## src/rtl/fir_coef_ctrl.sv

```systemverilog
// Coefficient-update controller between the I2C slave and the FIR datapath.
// Decodes byte events, supplies ACK/NACK, stages 2*NTAPS bytes, and commits on sample_tick_in.
// Optional macro FIR_COEF_CHKSUM_EN adds a trailing checksum byte (8-bit sum of frame must be 0).
module fir_coef_ctrl #(
  parameter int         NTAPS    = 4,
  parameter logic [6:0] DEV_ADDR = 7'h42
) (
  input  logic                 clk,
  input  logic                 rst,
  input  logic                 start_in,
  input  logic                 stop_in,
  input  logic                 valid_in,
  input  logic [NTAPS*16-1:0]  data_in,
  output logic                 ack_out,
  input  logic                 sample_tick_in,
  output logic [NTAPS*16-1:0]  coef_out,
  output logic                 coef_update_out,
  output logic                 coef_valid_out,
  output logic                 busy_out,
  output logic                 err_out
);

  localparam int W      = NTAPS * 16;
  localparam int NBYTES = 2 * NTAPS;
  localparam int CW     = $clog2(NBYTES + 2);
`ifdef FIR_COEF_CHKSUM_EN
  localparam int NFRAME = NBYTES + 1;
`else
  localparam int NFRAME = NBYTES;
`endif
  localparam logic [CW-1:0] CNT_NB  = CW'(NBYTES);
  localparam logic [CW-1:0] CNT_LIM = CW'(NFRAME);

  typedef enum logic [2:0] {IDLE, ADDR, DATA, SKIP, PEND} state_t;

  state_t         state_q, state_d;
  logic [CW-1:0]  cnt_q, cnt_d;
  logic [W-1:0]   stage_q, stage_d;
  logic [W-1:0]   coef_q, coef_d;
  logic           upd_q, upd_d;
  logic           cvld_q, cvld_d;
  logic           err_q, err_d;
`ifdef FIR_COEF_CHKSUM_EN
  logic [7:0]     sum_q, sum_d;
`endif

  logic [7:0] byte_w;
  logic       addr_ok;
  logic       frame_ok;
  logic       unused_data;

  // Only the low byte of the slave shift register carries the received byte.
  assign byte_w      = data_in[7:0];
  assign unused_data = ^data_in[W-1:8];
  assign addr_ok     = (byte_w[7:1] == DEV_ADDR) && !byte_w[0];

`ifdef FIR_COEF_CHKSUM_EN
  assign frame_ok = (cnt_q == CNT_LIM) && (sum_q == 8'h00);
`else
  assign frame_ok = (cnt_q == CNT_NB);
`endif

  // ACK/NACK decision; combinational so it follows data_in during the ACK bit.
  always_comb begin
    ack_out = 1'b1;
    case (state_q)
      ADDR:    ack_out = !addr_ok;
      DATA:    ack_out = (cnt_q >= CNT_LIM);
      default: ack_out = 1'b1;
    endcase
  end

  // Frame decode: next state, byte staging and the sample-aligned commit.
  always_comb begin
    state_d = state_q;
    cnt_d   = cnt_q;
    stage_d = stage_q;
    coef_d  = coef_q;
    upd_d   = 1'b0;
    cvld_d  = cvld_q;
    err_d   = 1'b0;
`ifdef FIR_COEF_CHKSUM_EN
    sum_d   = sum_q;
`endif
    if (start_in && state_q != PEND) begin
      // (Repeated) START throws away whatever was staged and restarts the frame.
      state_d = ADDR;
      cnt_d   = '0;
      stage_d = '0;
`ifdef FIR_COEF_CHKSUM_EN
      sum_d   = 8'h00;
`endif
    end else begin
      case (state_q)
        IDLE: state_d = IDLE;
        ADDR: begin
          if (stop_in)       state_d = IDLE;
          else if (valid_in) state_d = addr_ok ? DATA : SKIP;
        end
        DATA: begin
          if (stop_in) begin
            if (frame_ok) begin
              state_d = PEND;
            end else begin
              state_d = IDLE;
              err_d   = 1'b1;
            end
          end else if (valid_in && cnt_q < CNT_LIM) begin
            // The checksum byte (if any) is summed but never staged.
            if (cnt_q < CNT_NB) stage_d = {stage_q[W-9:0], byte_w};
            cnt_d = cnt_q + 1'b1;
`ifdef FIR_COEF_CHKSUM_EN
            sum_d = sum_q + byte_w;
`endif
          end
        end
        SKIP: begin
          if (stop_in) state_d = IDLE;
        end
        PEND: begin
          // Commit lands exactly on a sample boundary; START/STOP are ignored meanwhile.
          if (sample_tick_in) begin
            state_d = IDLE;
            coef_d  = stage_q;
            upd_d   = 1'b1;
            cvld_d  = 1'b1;
          end
        end
        default: state_d = IDLE;
      endcase
    end
  end

  // State and output registers with synchronous reset.
  always_ff @(posedge clk) begin
    if (rst) begin
      state_q <= IDLE;
      cnt_q   <= '0;
      stage_q <= '0;
      coef_q  <= '0;
      upd_q   <= 1'b0;
      cvld_q  <= 1'b0;
      err_q   <= 1'b0;
`ifdef FIR_COEF_CHKSUM_EN
      sum_q   <= 8'h00;
`endif
    end else begin
      state_q <= state_d;
      cnt_q   <= cnt_d;
      stage_q <= stage_d;
      coef_q  <= coef_d;
      upd_q   <= upd_d;
      cvld_q  <= cvld_d;
      err_q   <= err_d;
`ifdef FIR_COEF_CHKSUM_EN
      sum_q   <= sum_d;
`endif
    end
  end

  assign coef_out        = coef_q;
  assign coef_update_out = upd_q;
  assign coef_valid_out  = cvld_q;
  assign err_out         = err_q;
  assign busy_out        = (state_q != IDLE);

endmodule

```

## config.mk

```make
export PLATFORM = asap7
export DESIGN_NAME = fir_coef_ctrl
export DESIGN_NICKNAME = d
export VERILOG_FILES = /design/src/rtl/fir_coef_ctrl.sv
export SDC_FILE = /design/constraint.sdc
export NUM_CORES = 1
export LEC_CHECK = 0
export BUFFER_PORTS_ARGS = -buffer_cell BUFx4_ASAP7_75t_R
export CAP_MARGIN = 20
export CORE_MARGIN = 1
export CORE_UTILIZATION = 50
export CORNER = TC
export DETAILED_ROUTE_END_ITERATION = 8
export GPL_ROUTABILITY_DRIVEN = 0
export PLACE_DENSITY = 0.78
export RECOVER_POWER = 100
export SYNTH_ARGS = -nofsm -noshare
export SYNTH_HDL_FRONTEND = slang
export SYNTH_SLANG_ARGS = --single-unit
```

## constraint.sdc

```tcl
# times in ps, capacitances in fF
create_clock -name clk -period 210 [get_ports clk]
set_input_delay 10.5 -clock clk [delete_from_list [all_inputs] [get_ports clk]]
set_output_delay 10.5 -clock clk [all_outputs]
set_load 5 [all_outputs]
```

==> impl_metrics.csv, run 1 <==
group,metric,value,unit
critical_path,worstSetupPathType,"flip-flop to primary output",
pwr,p_leak,137,nW
grt,grt_start_max_net_pins,66,
critical_path,cp.required,200,ps
pwr,seqPwrFrac,42.5,%
sta,relSlewSlack,71.2,%
clocking,cts_inserted_buffers,17,
synth,synth_seq_area_share,48.2,%
hold_path,hold_path_class,"input port to flip-flop",
drt,drtIter0Drc,168,
drt,wl_per_cell,2.11,um
synth,yosysWarnings,1,
sta,worst_pin_slew,92.1,ps
synth,synth_commonest_cells,"138 x DFFHQNx1, 80 x INVx1, 75 x OA211x2, 66 x NAND2x1, 62 x AND3x1",
sta,fin_hold_ws,4.55,ps
placement,dpl.cell_count,738,
run,timing.max_cap.violations,0,
critical_path,end_kind,"primary output",
grt,grt_pass1_wl,2800,um
drt,viasPerCell,7.02,
sta,fin_ws,-64.8,ps
drt,wirelength,1780,um
critical_path,cp.arrival,264,ps
synth,syn_inst,570,
pwr,power.share.combinational,3.7,%
layout,final_nets,807,
critical_path,cp-start-kind,"flip-flop",
sta,hold_violations,0,
layout,final_cells,844,
pwr,ir_worst_vdd,5760,uV
drt,drc,0,
floorplanning,io_pins,139,
synth,netlist_area,83.5,um^2
critical_path,timing.rr.start,"state_q[1]$_SDFFE_PP0P_",
critical_path,crit_start,"state_q[1]$_SDFFE_PP0P_",
sta,setup_viol,139,
floorplanning,placementRows,47,
drt,ant_nets,0,
synth,synth_top_area_share,48.2,%
critical_path,crit_fanout,3,
pwr,switching_power,0.375,mW
synth,synthDistinctLibCells,27,
placement,io_buffers,82,
synth,syn_nets,640,
floorplanning,die_w,14.9,um
pwr,clkPwrFrac,53.8,%
pwr,p_per_area,16300,nW/um^2
synth,yosysMostFrequentCell,"DFFHQNx1",
floorplanning,die_area,223,um^2
layout,n_fill_cell,630,
drt,m4RoutedLength,138,um
sta,fin_crit,275,ps
sta,fmax,3640,MHz
hold_path,hold_start,"stop_in",
synth,async_reset_ff_share,0,%
grt,grt_pass1_vias,5676,
synth,ys_seq_elements,138,
pwr,power.internal,1.47,mW
layout,drive_above_1_share,44.9,%
synth,yosys-top-cells-area,"DFFHQNx1 48%, AOI211x1 12%, OA211x2 10%, NAND2x1 6.9%, AND3x1 6.5%",
sta,finalClockSkew,6.58,ps
layout,regArea,40.2,um^2
floorplanning,initial_utilization,51.2,%
pwr,power_switching_share,20.3,%
drt,dr_wl_m3,943,um
clocking,clk_pin_slew,15,ps
layout,diodes,0,
clocking,root_buffer,"BUFx4",
drt,num_vias,5928,
clocking,cts_max_level,4,
synth,dominantRegCellSynth,"DFFHQNx1",
floorplanning,dieHeight,14.9,um
synth,post-synth-top-area-cell,"DFFHQNx1",
grt,gr-total-overflow,0,
drt,m2Wirelength,643,um
drt,dr.pass1.iters,4,
layout,multi_input_area,35.6,um^2
clocking,cts.sinks,138,
sta,timing.final.crit_share,131,%
clocking,cts_buffer_depth,2,
status,violations,"setup timing",
sta,rsz0062_at_grt,"true",
grt,gr-usage-all-layers,9.75,%
layout,area_delta_synth_final,35.7,%
placement,place_hpwl,1050,um
synth,syn_avg_cell_area,0.147,um^2
floorplanning,coreArea,163,um^2
clocking,clock_latency,86,ps
status,status,"complete, but fails checks",
clocking,tritoncts,"done",
sta,finalMaxSlewViolations,0,
-- layout make-up --
cell class                 instances  area share (%)
clock buffer                      26            5.54
clock inverter                     6           0.514
sequential                       138            35.5
inverter                          82            3.25
tap                               94            2.42
multi-input combinational        301            31.4
timing repair buffer             197            21.4
-- cell families after synthesis --
group                  Yosys count  synth area share (%)
DFF                            138                  48.2
buffers and inverters          132                  10.9
AOI/OAI and AO/OA              153                  25.2
and+or+nand+nor                147                  15.7
-- placed cells by master, fill, tap and decap left out, types with 2 or more instances in the layout --
master,Yosys,layout
AND2x4,0,2
AND3x1,62,61
AND4x1,3,3
AND4x2,2,2
AO21x1,5,4
AOI211x1,56,56
AOI21x1,2,2
BUFx10,0,19
BUFx12f,7,26
BUFx2,31,36
BUFx24,0,5
BUFx3,5,19
BUFx4,0,85
BUFx4f,2,3
BUFx6f,5,30
DFFHQNx1,138,138
INVx1,80,79
INVx3,1,2
INVx4,0,2
INVx5,0,2
INVx6,0,2
NAND2x1,66,49
NAND2x2,1,19
OA211x2,75,75
OA21x2,3,3
OAI21x1,9,9
OR3x1,5,5
OR4x1,5,5
-- registers in the layout, summed over array words and instances, names as in the netlist --
| register | cells |
|---|---|
| coef_valid_out | 1 |
| coef_update_out | 1 |
| state_q | 3 |
| stage_q | 64 |
| cnt_q | 4 |
| err_out | 1 |
| coef_out | 64 |
-- power groups by stage --
| stage | Combinational [mW] | Clock [mW] | Sequential [mW] |
|---|---|---|---|
| floorplan | 0.0387 | 0 | 0.808 |
| global placement | 0.0476 | 0 | 0.809 |
| detailed placement | 0.0482 | 0 | 0.809 |
| CTS | 0.0656 | 0.990 | 0.784 |
| global route | 0.0708 | 1.02 | 0.782 |
| finish | 0.0686 | 0.991 | 0.783 |
-- worst max-delay path, stage by stage (launching register included) --
cell      delay (ps)
DFFHQNx1          68
INVx4             12
BUFx6f            18
OR4x1             32
AO21x1            25
BUFx6f            22
-- what timing repair did --
action	in CTS	in global routing
hold buffers	35	1
gates cloned	21	2
pin swaps	6	12
hold endpoints to repair	31	1
setup buffers	14	3
resized for setup	89	13
setup endpoints to repair	138	140
-- worst paths after layout --
path	end	slack, ps	depth (start not counted)
setup reg to reg	stage_q[0]$_SDFFE_PP0P_	-61	8
setup / recovery	ack_out	-65	5
hold reg to reg	stage_q[48]$_SDFFE_PP0P_	64	1
hold / removal	err_out$_SDFF_PP0_	5	5
-- layer usage --
layer / global-route usage, % / vias to the layer above / part of all wire, %
M7: 0 / - / 0
M2: 20.2 / 3221 / 36
M6: 0 / 0 / 0
M1: - / 2298 / -
M3: 20.9 / 339 / 53
M4: 2.97 / 70 / 7.8
M5: 3.16 / 0 / 3.1
-- metrics by stage --
stage | utilization (%) | area, um^2 | power [mW] | setup TNS (ps) | worst slack, ps
after detailed placement | 58.3 | 95.1 | 0.857 | -1666 | -15.6
after floorplan | - | 84.9 | 0.847 | -1581 | -17.8
final | 69.5 | 113 | 1.84 | -6913 | -64.8
after global routing | 69.5 | 113 | 1.87 | -7665 | -75.2
after CTS | 68.9 | 112 | 1.84 | -4983 | -64.4
after global placement | 58.3 | 95.1 | 0.856 | -1363 | -12.4
No activity file was read; power rests on OpenSTA's default activity.
==> run 2: changes to the inputs <==
CAP_MARGIN = default   (was 20)
CORE_MARGIN = 1.2   (was 1)
==> run 2 against run 1 <==
Effect of this change: the flow still finishes with violations (setup timing); via count about the same; global-route usage decreased by 0.13 points; worst hold slack gained 3.5 ps; non-clock buffer count grew 1; clock skew increased by 0.17 ps; register-to-register slack about the same; die area grew 5.4%; sequential cell count unchanged; combinational power increased by 2%; critical path depth unchanged; final area decreased by 0.86%; first-iteration DRC count fell by 55%; highest routed layer unchanged.
==> impl_metrics.csv, run 2 (synthesis gave the netlist of run 1 again) <==
group,metric,value,unit
layout,final_common_cell,"DFFHQNx1",
critical_path,crit_fanout,4,
drt,drc,0,
hold_path,min_to,"state_q[0]$_SDFFE_PP0P_",
status,violations,"setup timing",
layout,final_nets,808,
sta,rsz0062_at_grt,"true",
pwr,p_leak,134,nW
layout,diodes,0,
clocking,clock_latency,85,ps
grt,grt_start_max_net_pins,35,
layout,mostFrequentLayoutCells,"137 x DFFHQNx1, 84 x BUFx4, 79 x INVx1",
drt,drtIter0Drc,76,
critical_path,end_kind,"primary output",
drt,m2Wirelength,639,um
sta,hold_violations,0,
placement,dpl.cell_count,736,
drt,top_layer,"M5",
sta,setup_viol,139,
pwr,p_per_area,15600,nW/um^2
layout,final_cells,845,
hold_path,hold_path_class,"input port to flip-flop",
floorplanning,die_area,235,um^2
critical_path,timing.rr.start,"state_q[1]$_SDFFE_PP0P_",
critical_path,cp-start-kind,"flip-flop",
sta,fmax,3570,MHz
status,status,"complete, but fails checks",
clocking,cts_inserted_buffers,17,
drt,wl_per_cell,2.13,um
critical_path,rr_endpoint,"coef_out[28]$_SDFFE_PP0P_",
floorplanning,initial_utilization,51.2,%
grt,gr-usage-all-layers,9.62,%
placement,io_buffers,82,
clocking,cts.sinks,138,
critical_path,crit_start,"state_q[1]$_SDFFE_PP0P_",
floorplanning,placementRows,47,
clocking,clk_pin_slew,16,ps
critical_path,cp.required,200,ps
hold_path,whs_path_depth,5,
layout,area_delta_synth_final,34.6,%
critical_path,cp.arrival,270,ps
floorplanning,die_w,15.3,um
sta,worst_pin_slew,80.5,ps
drt,viasPerCell,7.02,
floorplanning,io_pins,139,
drt,dr_wl_m3,950,um
layout,drive_above_1_share,45.7,%
pwr,ir_worst_vdd,5860,uV
floorplanning,dieHeight,15.3,um
grt,gr-total-overflow,0,
placement,place_hpwl,1110,um
clocking,tritoncts,"done",
sta,relSlewSlack,74.9,%
critical_path,critPathSlowestCell,"DFFHQNx1",
clocking,cts_max_level,4,
clocking,cts_buffer_depth,2,
sta,fin_crit,280,ps
critical_path,reg2reg_depth,6,
pwr,power,1.76,mW
grt,grt_pass1_wl,2860,um
drt,wirelength,1800,um
drt,dr.pass1.iters,4,
critical_path,max_stage_delay,72,ps
layout,n_fill_cell,646,
clocking,root_buffer,"BUFx4",
sta,finalMaxSlewViolations,0,
drt,m4RoutedLength,150,um
critical_path,crit_chain,"INVx4 -> BUFx6f -> OR4x1 -> AO21x1 -> BUFx6f",
critical_path,r2r_setup_slack,-60,ps
grt,grt_pass1_vias,5674,
drt,ant_nets,0,
critical_path,crit_top_cell,"BUFx6f",
floorplanning,coreArea,163,um^2
sta,fin_ws,-70.2,ps
sta,tns,-5666,ps
hold_path,hold_start,"valid_in",
sta,finalClockSkew,6.76,ps
sta,timing.final.crit_share,133,%
critical_path,worstSetupPathType,"flip-flop to primary output",
run,timing.max_cap.violations,0,
drt,num_vias,5931,
==> run 2: changes by cell type in the layout (fill, tap and decap cells not counted), moves of 2 or more <==
cell	before	now
BUFx12f	26	19
BUFx6f	30	37
NAND2x1	49	45
NAND2x2	19	23
BUFx24	5	3
BUFx3	19	21
==> run 2: worst max-delay path by stage <==
stage	end	slack [ps]	cells after the start
floorplan	coef_out[25]$_SDFFE_PP0P_	-18	7
global placement	coef_out[8]$_SDFFE_PP0P_	-18	6
detailed placement	coef_out[7]$_SDFFE_PP0P_	-22	6
CTS	ack_out	-72	5
global route	ack_out	-81	5
finish	ack_out	-70	5
==> run 2: cell type report <==
type | instances | area, um^2 | share of cell area, %
Sequential cell | 138 | 40.3 | 35.8
Multi-Input combinational cell | 301 | 35.7 | 31.8
Inverter | 82 | 3.69 | 3.28
Clock buffer | 25 | 5.48 | 4.88
Tap cell | 94 | 2.74 | 2.44
Clock inverter | 7 | 0.919 | 0.817
Timing Repair Buffer | 198 | 23.6 | 21.0
==> run 2: power by group <==
group	switching, mW	internal [mW]	total (mW)
registers	0.00139	0.782	0.784
logic	0.0371	0.0330	0.0703
clock network	0.334	0.568	0.902
total	0.373	1.38	1.76
==> run 2: metal layers <==
layer,up-vias,GRT usage (%)
M4,78,3.37
M3,357,20.5
M1,2300,-
M5,0,3.14
M7,-,0
M6,0,0
M2,3196,19.6
==> run 2: worst max-delay path: cells and delay by family (launching register included) <==
family | cells | cell delay [ps]
buffers and inverters | 3 | 54
flip-flops | 1 | 72
AND/OR/NAND/NOR | 1 | 32
AO/OA/AOI/OAI | 1 | 25
==> run 2: per-stage QoR <==
step | area (um^2) | hold WS (ps) | setup WS, ps | utilization, %
floorplan | 84.9 | 12.6 | -17.8 | -
global placement | 94.7 | 43.3 | -18.3 | 58.1
detailed placement | 94.7 | 42.8 | -21.6 | 58.1
CTS | 112 | 6.15 | -71.6 | 68.4
global route | 112 | 2.10 | -80.8 | 68.9
finish | 112 | 8.06 | -70.2 | 68.9
==> run 2: timing repair <==
item | 4_1_cts | 5_1_grt
setup buffers | 14 | 3
setup endpoints to repair | 139 | 140
hold endpoints to repair | 41 | 0
gates cloned | 27 | 1
pin swaps | 19 | 8
gates resized for setup | 85 | 22
hold buffers | 35 | 0
==> run 3: changes to the inputs <==
TNS_END_PERCENT = 20   (was default)
==> run 3 against run 2 <==
Effect of this change: the flow still finishes with violations (setup timing); worst hold slack got worse by 3.8 ps; maximum frequency rose by 2.5%; die area stayed put; worst setup slack improved by 6.8 ps; final cell count decreased by 1.9%; clock skew fell by 1.7 ps; final area decreased by 3.3%; first-iteration DRC count grew 50%; largest power group unchanged.
==> impl_metrics.csv, run 3 (synthesis gave the netlist of run 1 again) <==
group,metric,value,unit
critical_path,cp-start-kind,"flip-flop",
pwr,power.share.combinational,3.9,%
critical_path,critPathBufInv,3,
floorplanning,placementRows,47,
critical_path,crit_chain,"INVx3 -> BUFx6f -> OR4x1 -> AO21x1 -> BUFx6f",
pwr,p_leak,125,nW
sta,rsz0062_at_grt,"true",
layout,final_common_cell,"DFFHQNx1",
drt,wl_per_cell,2.05,um
floorplanning,die_w,15.3,um
sta,hold_violations,0,
status,status,"complete, but fails checks",
critical_path,worstSetupPathType,"flip-flop to primary output",
critical_path,critPathTopFamily,"flip-flops",
drt,dr.pass1.iters,4,
clocking,cts_buffer_depth,2,
pwr,ir_worst_vdd,5280,uV
run,timing.max_cap.violations,0,
layout,utilization,66.7,%
drt,ant_nets,0,
clocking,clk_pin_slew,15,ps
drt,drtIter0Drc,114,
critical_path,max_stage_delay,66,ps
critical_path,critPathSlowestCell,"DFFHQNx1",
pwr,power,1.74,mW
sta,setup_viol,140,
layout,area_delta_synth_final,30.1,%
sta,fmax,3660,MHz
grt,gr-total-overflow,0,
pwr,clkPwrFrac,51.1,%
drt,num_vias,5759,
grt,grt_start_max_net_pins,36,
drt,drc,0,
placement,place_ws,-21.3,ps
grt,grt_pass1_vias,5590,
pwr,p_per_area,16000,nW/um^2
layout,diodes,0,
status,violations,"setup timing",
floorplanning,dieHeight,15.3,um
clocking,tritoncts,"done",
pwr,power_switching_share,20.1,%
clocking,cts.sinks,138,
sta,worst_pin_slew,78.4,ps
sta,finalClockSkew,5.04,ps
layout,final_nets,792,
drt,wirelength,1700,um
clocking,root_buffer,"BUFx4",
sta,finalMaxSlewViolations,0,
pwr,seqPwrFrac,45.1,%
clocking,cts_inserted_buffers,17,
sta,fin_crit,273,ps
layout,mostFrequentLayoutCells,"137 x DFFHQNx1, 84 x BUFx4, 80 x INVx1",
placement,place_hpwl,1110,um
critical_path,crit_fanout,3,
layout,drive_above_1_share,43.0,%
sta,timing.final.crit_share,130,%
critical_path,crit_top_cell,"BUFx6f",
floorplanning,coreArea,163,um^2
floorplanning,initial_utilization,51.2,%
placement,io_buffers,82,
placement,dpl.cell_count,742,
layout,final_cells,829,
grt,grt_pass1_wl,2720,um
grt,gr-usage-all-layers,8.98,%
critical_path,end_kind,"primary output",
floorplanning,die_area,235,um^2
drt,viasPerCell,6.95,
pwr,power.internal,1.39,mW
floorplanning,io_pins,139,
sta,fin_ws,-63.4,ps
pwr,switching_power,0.350,mW
critical_path,cp.arrival,263,ps
clocking,cts_max_level,4,
hold_path,hold_path_class,"input port to flip-flop",
clocking,clock_latency,84,ps
sta,relSlewSlack,75.5,%
critical_path,cp.required,200,ps
## run 3: cell types whose count changed in the layout (fill, tap and decap cells not counted), sizes merged
| cell | change |
|---|---|
| BUF | -12 |
| CKINVDC | -1 |
| INV | -2 |
| NAND2 | -1 |
## run 3: routing by layer
metal,wire [um],vias up,GRT usage [%]
M5,58,0,2.95
M3,891,313,19.0
M6,0,0,0
M1,-,2267,-
M2,615,3102,19.1
M4,131,77,2.52
M7,0,-,0
## run 3: area by class of cell
cell class	count	area (um^2)
well taps	94	2.74
clock inverters	4	0.365
inverters	82	3.66
flip-flops and latches	138	40.3
repair buffers	183	20.9
clock buffers	28	5.79
fillers	676	54.4
multi-input cells	300	35.0
## run 3: final timing paths
path	startpoint	to	slack (ps)	cells past startpoint
setup / recovery	state_q[1]$_SDFFE_PP0P_	ack_out	-63	5
hold / removal	data_in[6]	stage_q[6]$_SDFFE_PP0P_	4	4
setup reg to reg	state_q[1]$_SDFFE_PP0P_	coef_out[13]$_SDFFE_PP0P_	-59	7
hold reg to reg	stage_q[62]$_SDFFE_PP0P_	stage_q[62]$_SDFFE_PP0P_	61	1
## run 3: power by group through the flow
stage,sequential [mW],combinational [mW],clock [mW]
after floorplan,0.808,0.0382,0
after detailed placement,0.809,0.0495,0
final,0.785,0.0674,0.889
after global placement,0.809,0.0489,0
after CTS,0.785,0.0655,0.893
after global routing,0.783,0.0700,0.920
## run 3: worst register-to-register path: cells and delay by family, from the launching register on
kind / cells / stage delay [ps]
DFF: 1 / 66
AOI/OAI and AO/OA: 1 / 36
and+or+nand+nor: 2 / 60
buffers and inverters: 4 / 99
## run 3: what timing repair did
item	in CTS	in global routing
resized for setup	36	15
endpoints found under the setup margin	138	140
setup buffers	9	0
gates cloned	8	3
pin swaps	7	6
endpoints found under the hold margin	47	0
hold buffers	35	0
## run 3: stage by stage
step / hold WS [ps] / cell area (um^2) / setup TNS [ps]
after floorplan: 12.6 / 84.4 / -1746
after global placement: 41.7 / 95.3 / -1869
after detailed placement: 41.3 / 95.3 / -2160
after CTS: 1.02 / 107 / -5238
after global routing: 0.406 / 109 / -6916
final: 4.22 / 109 / -6106
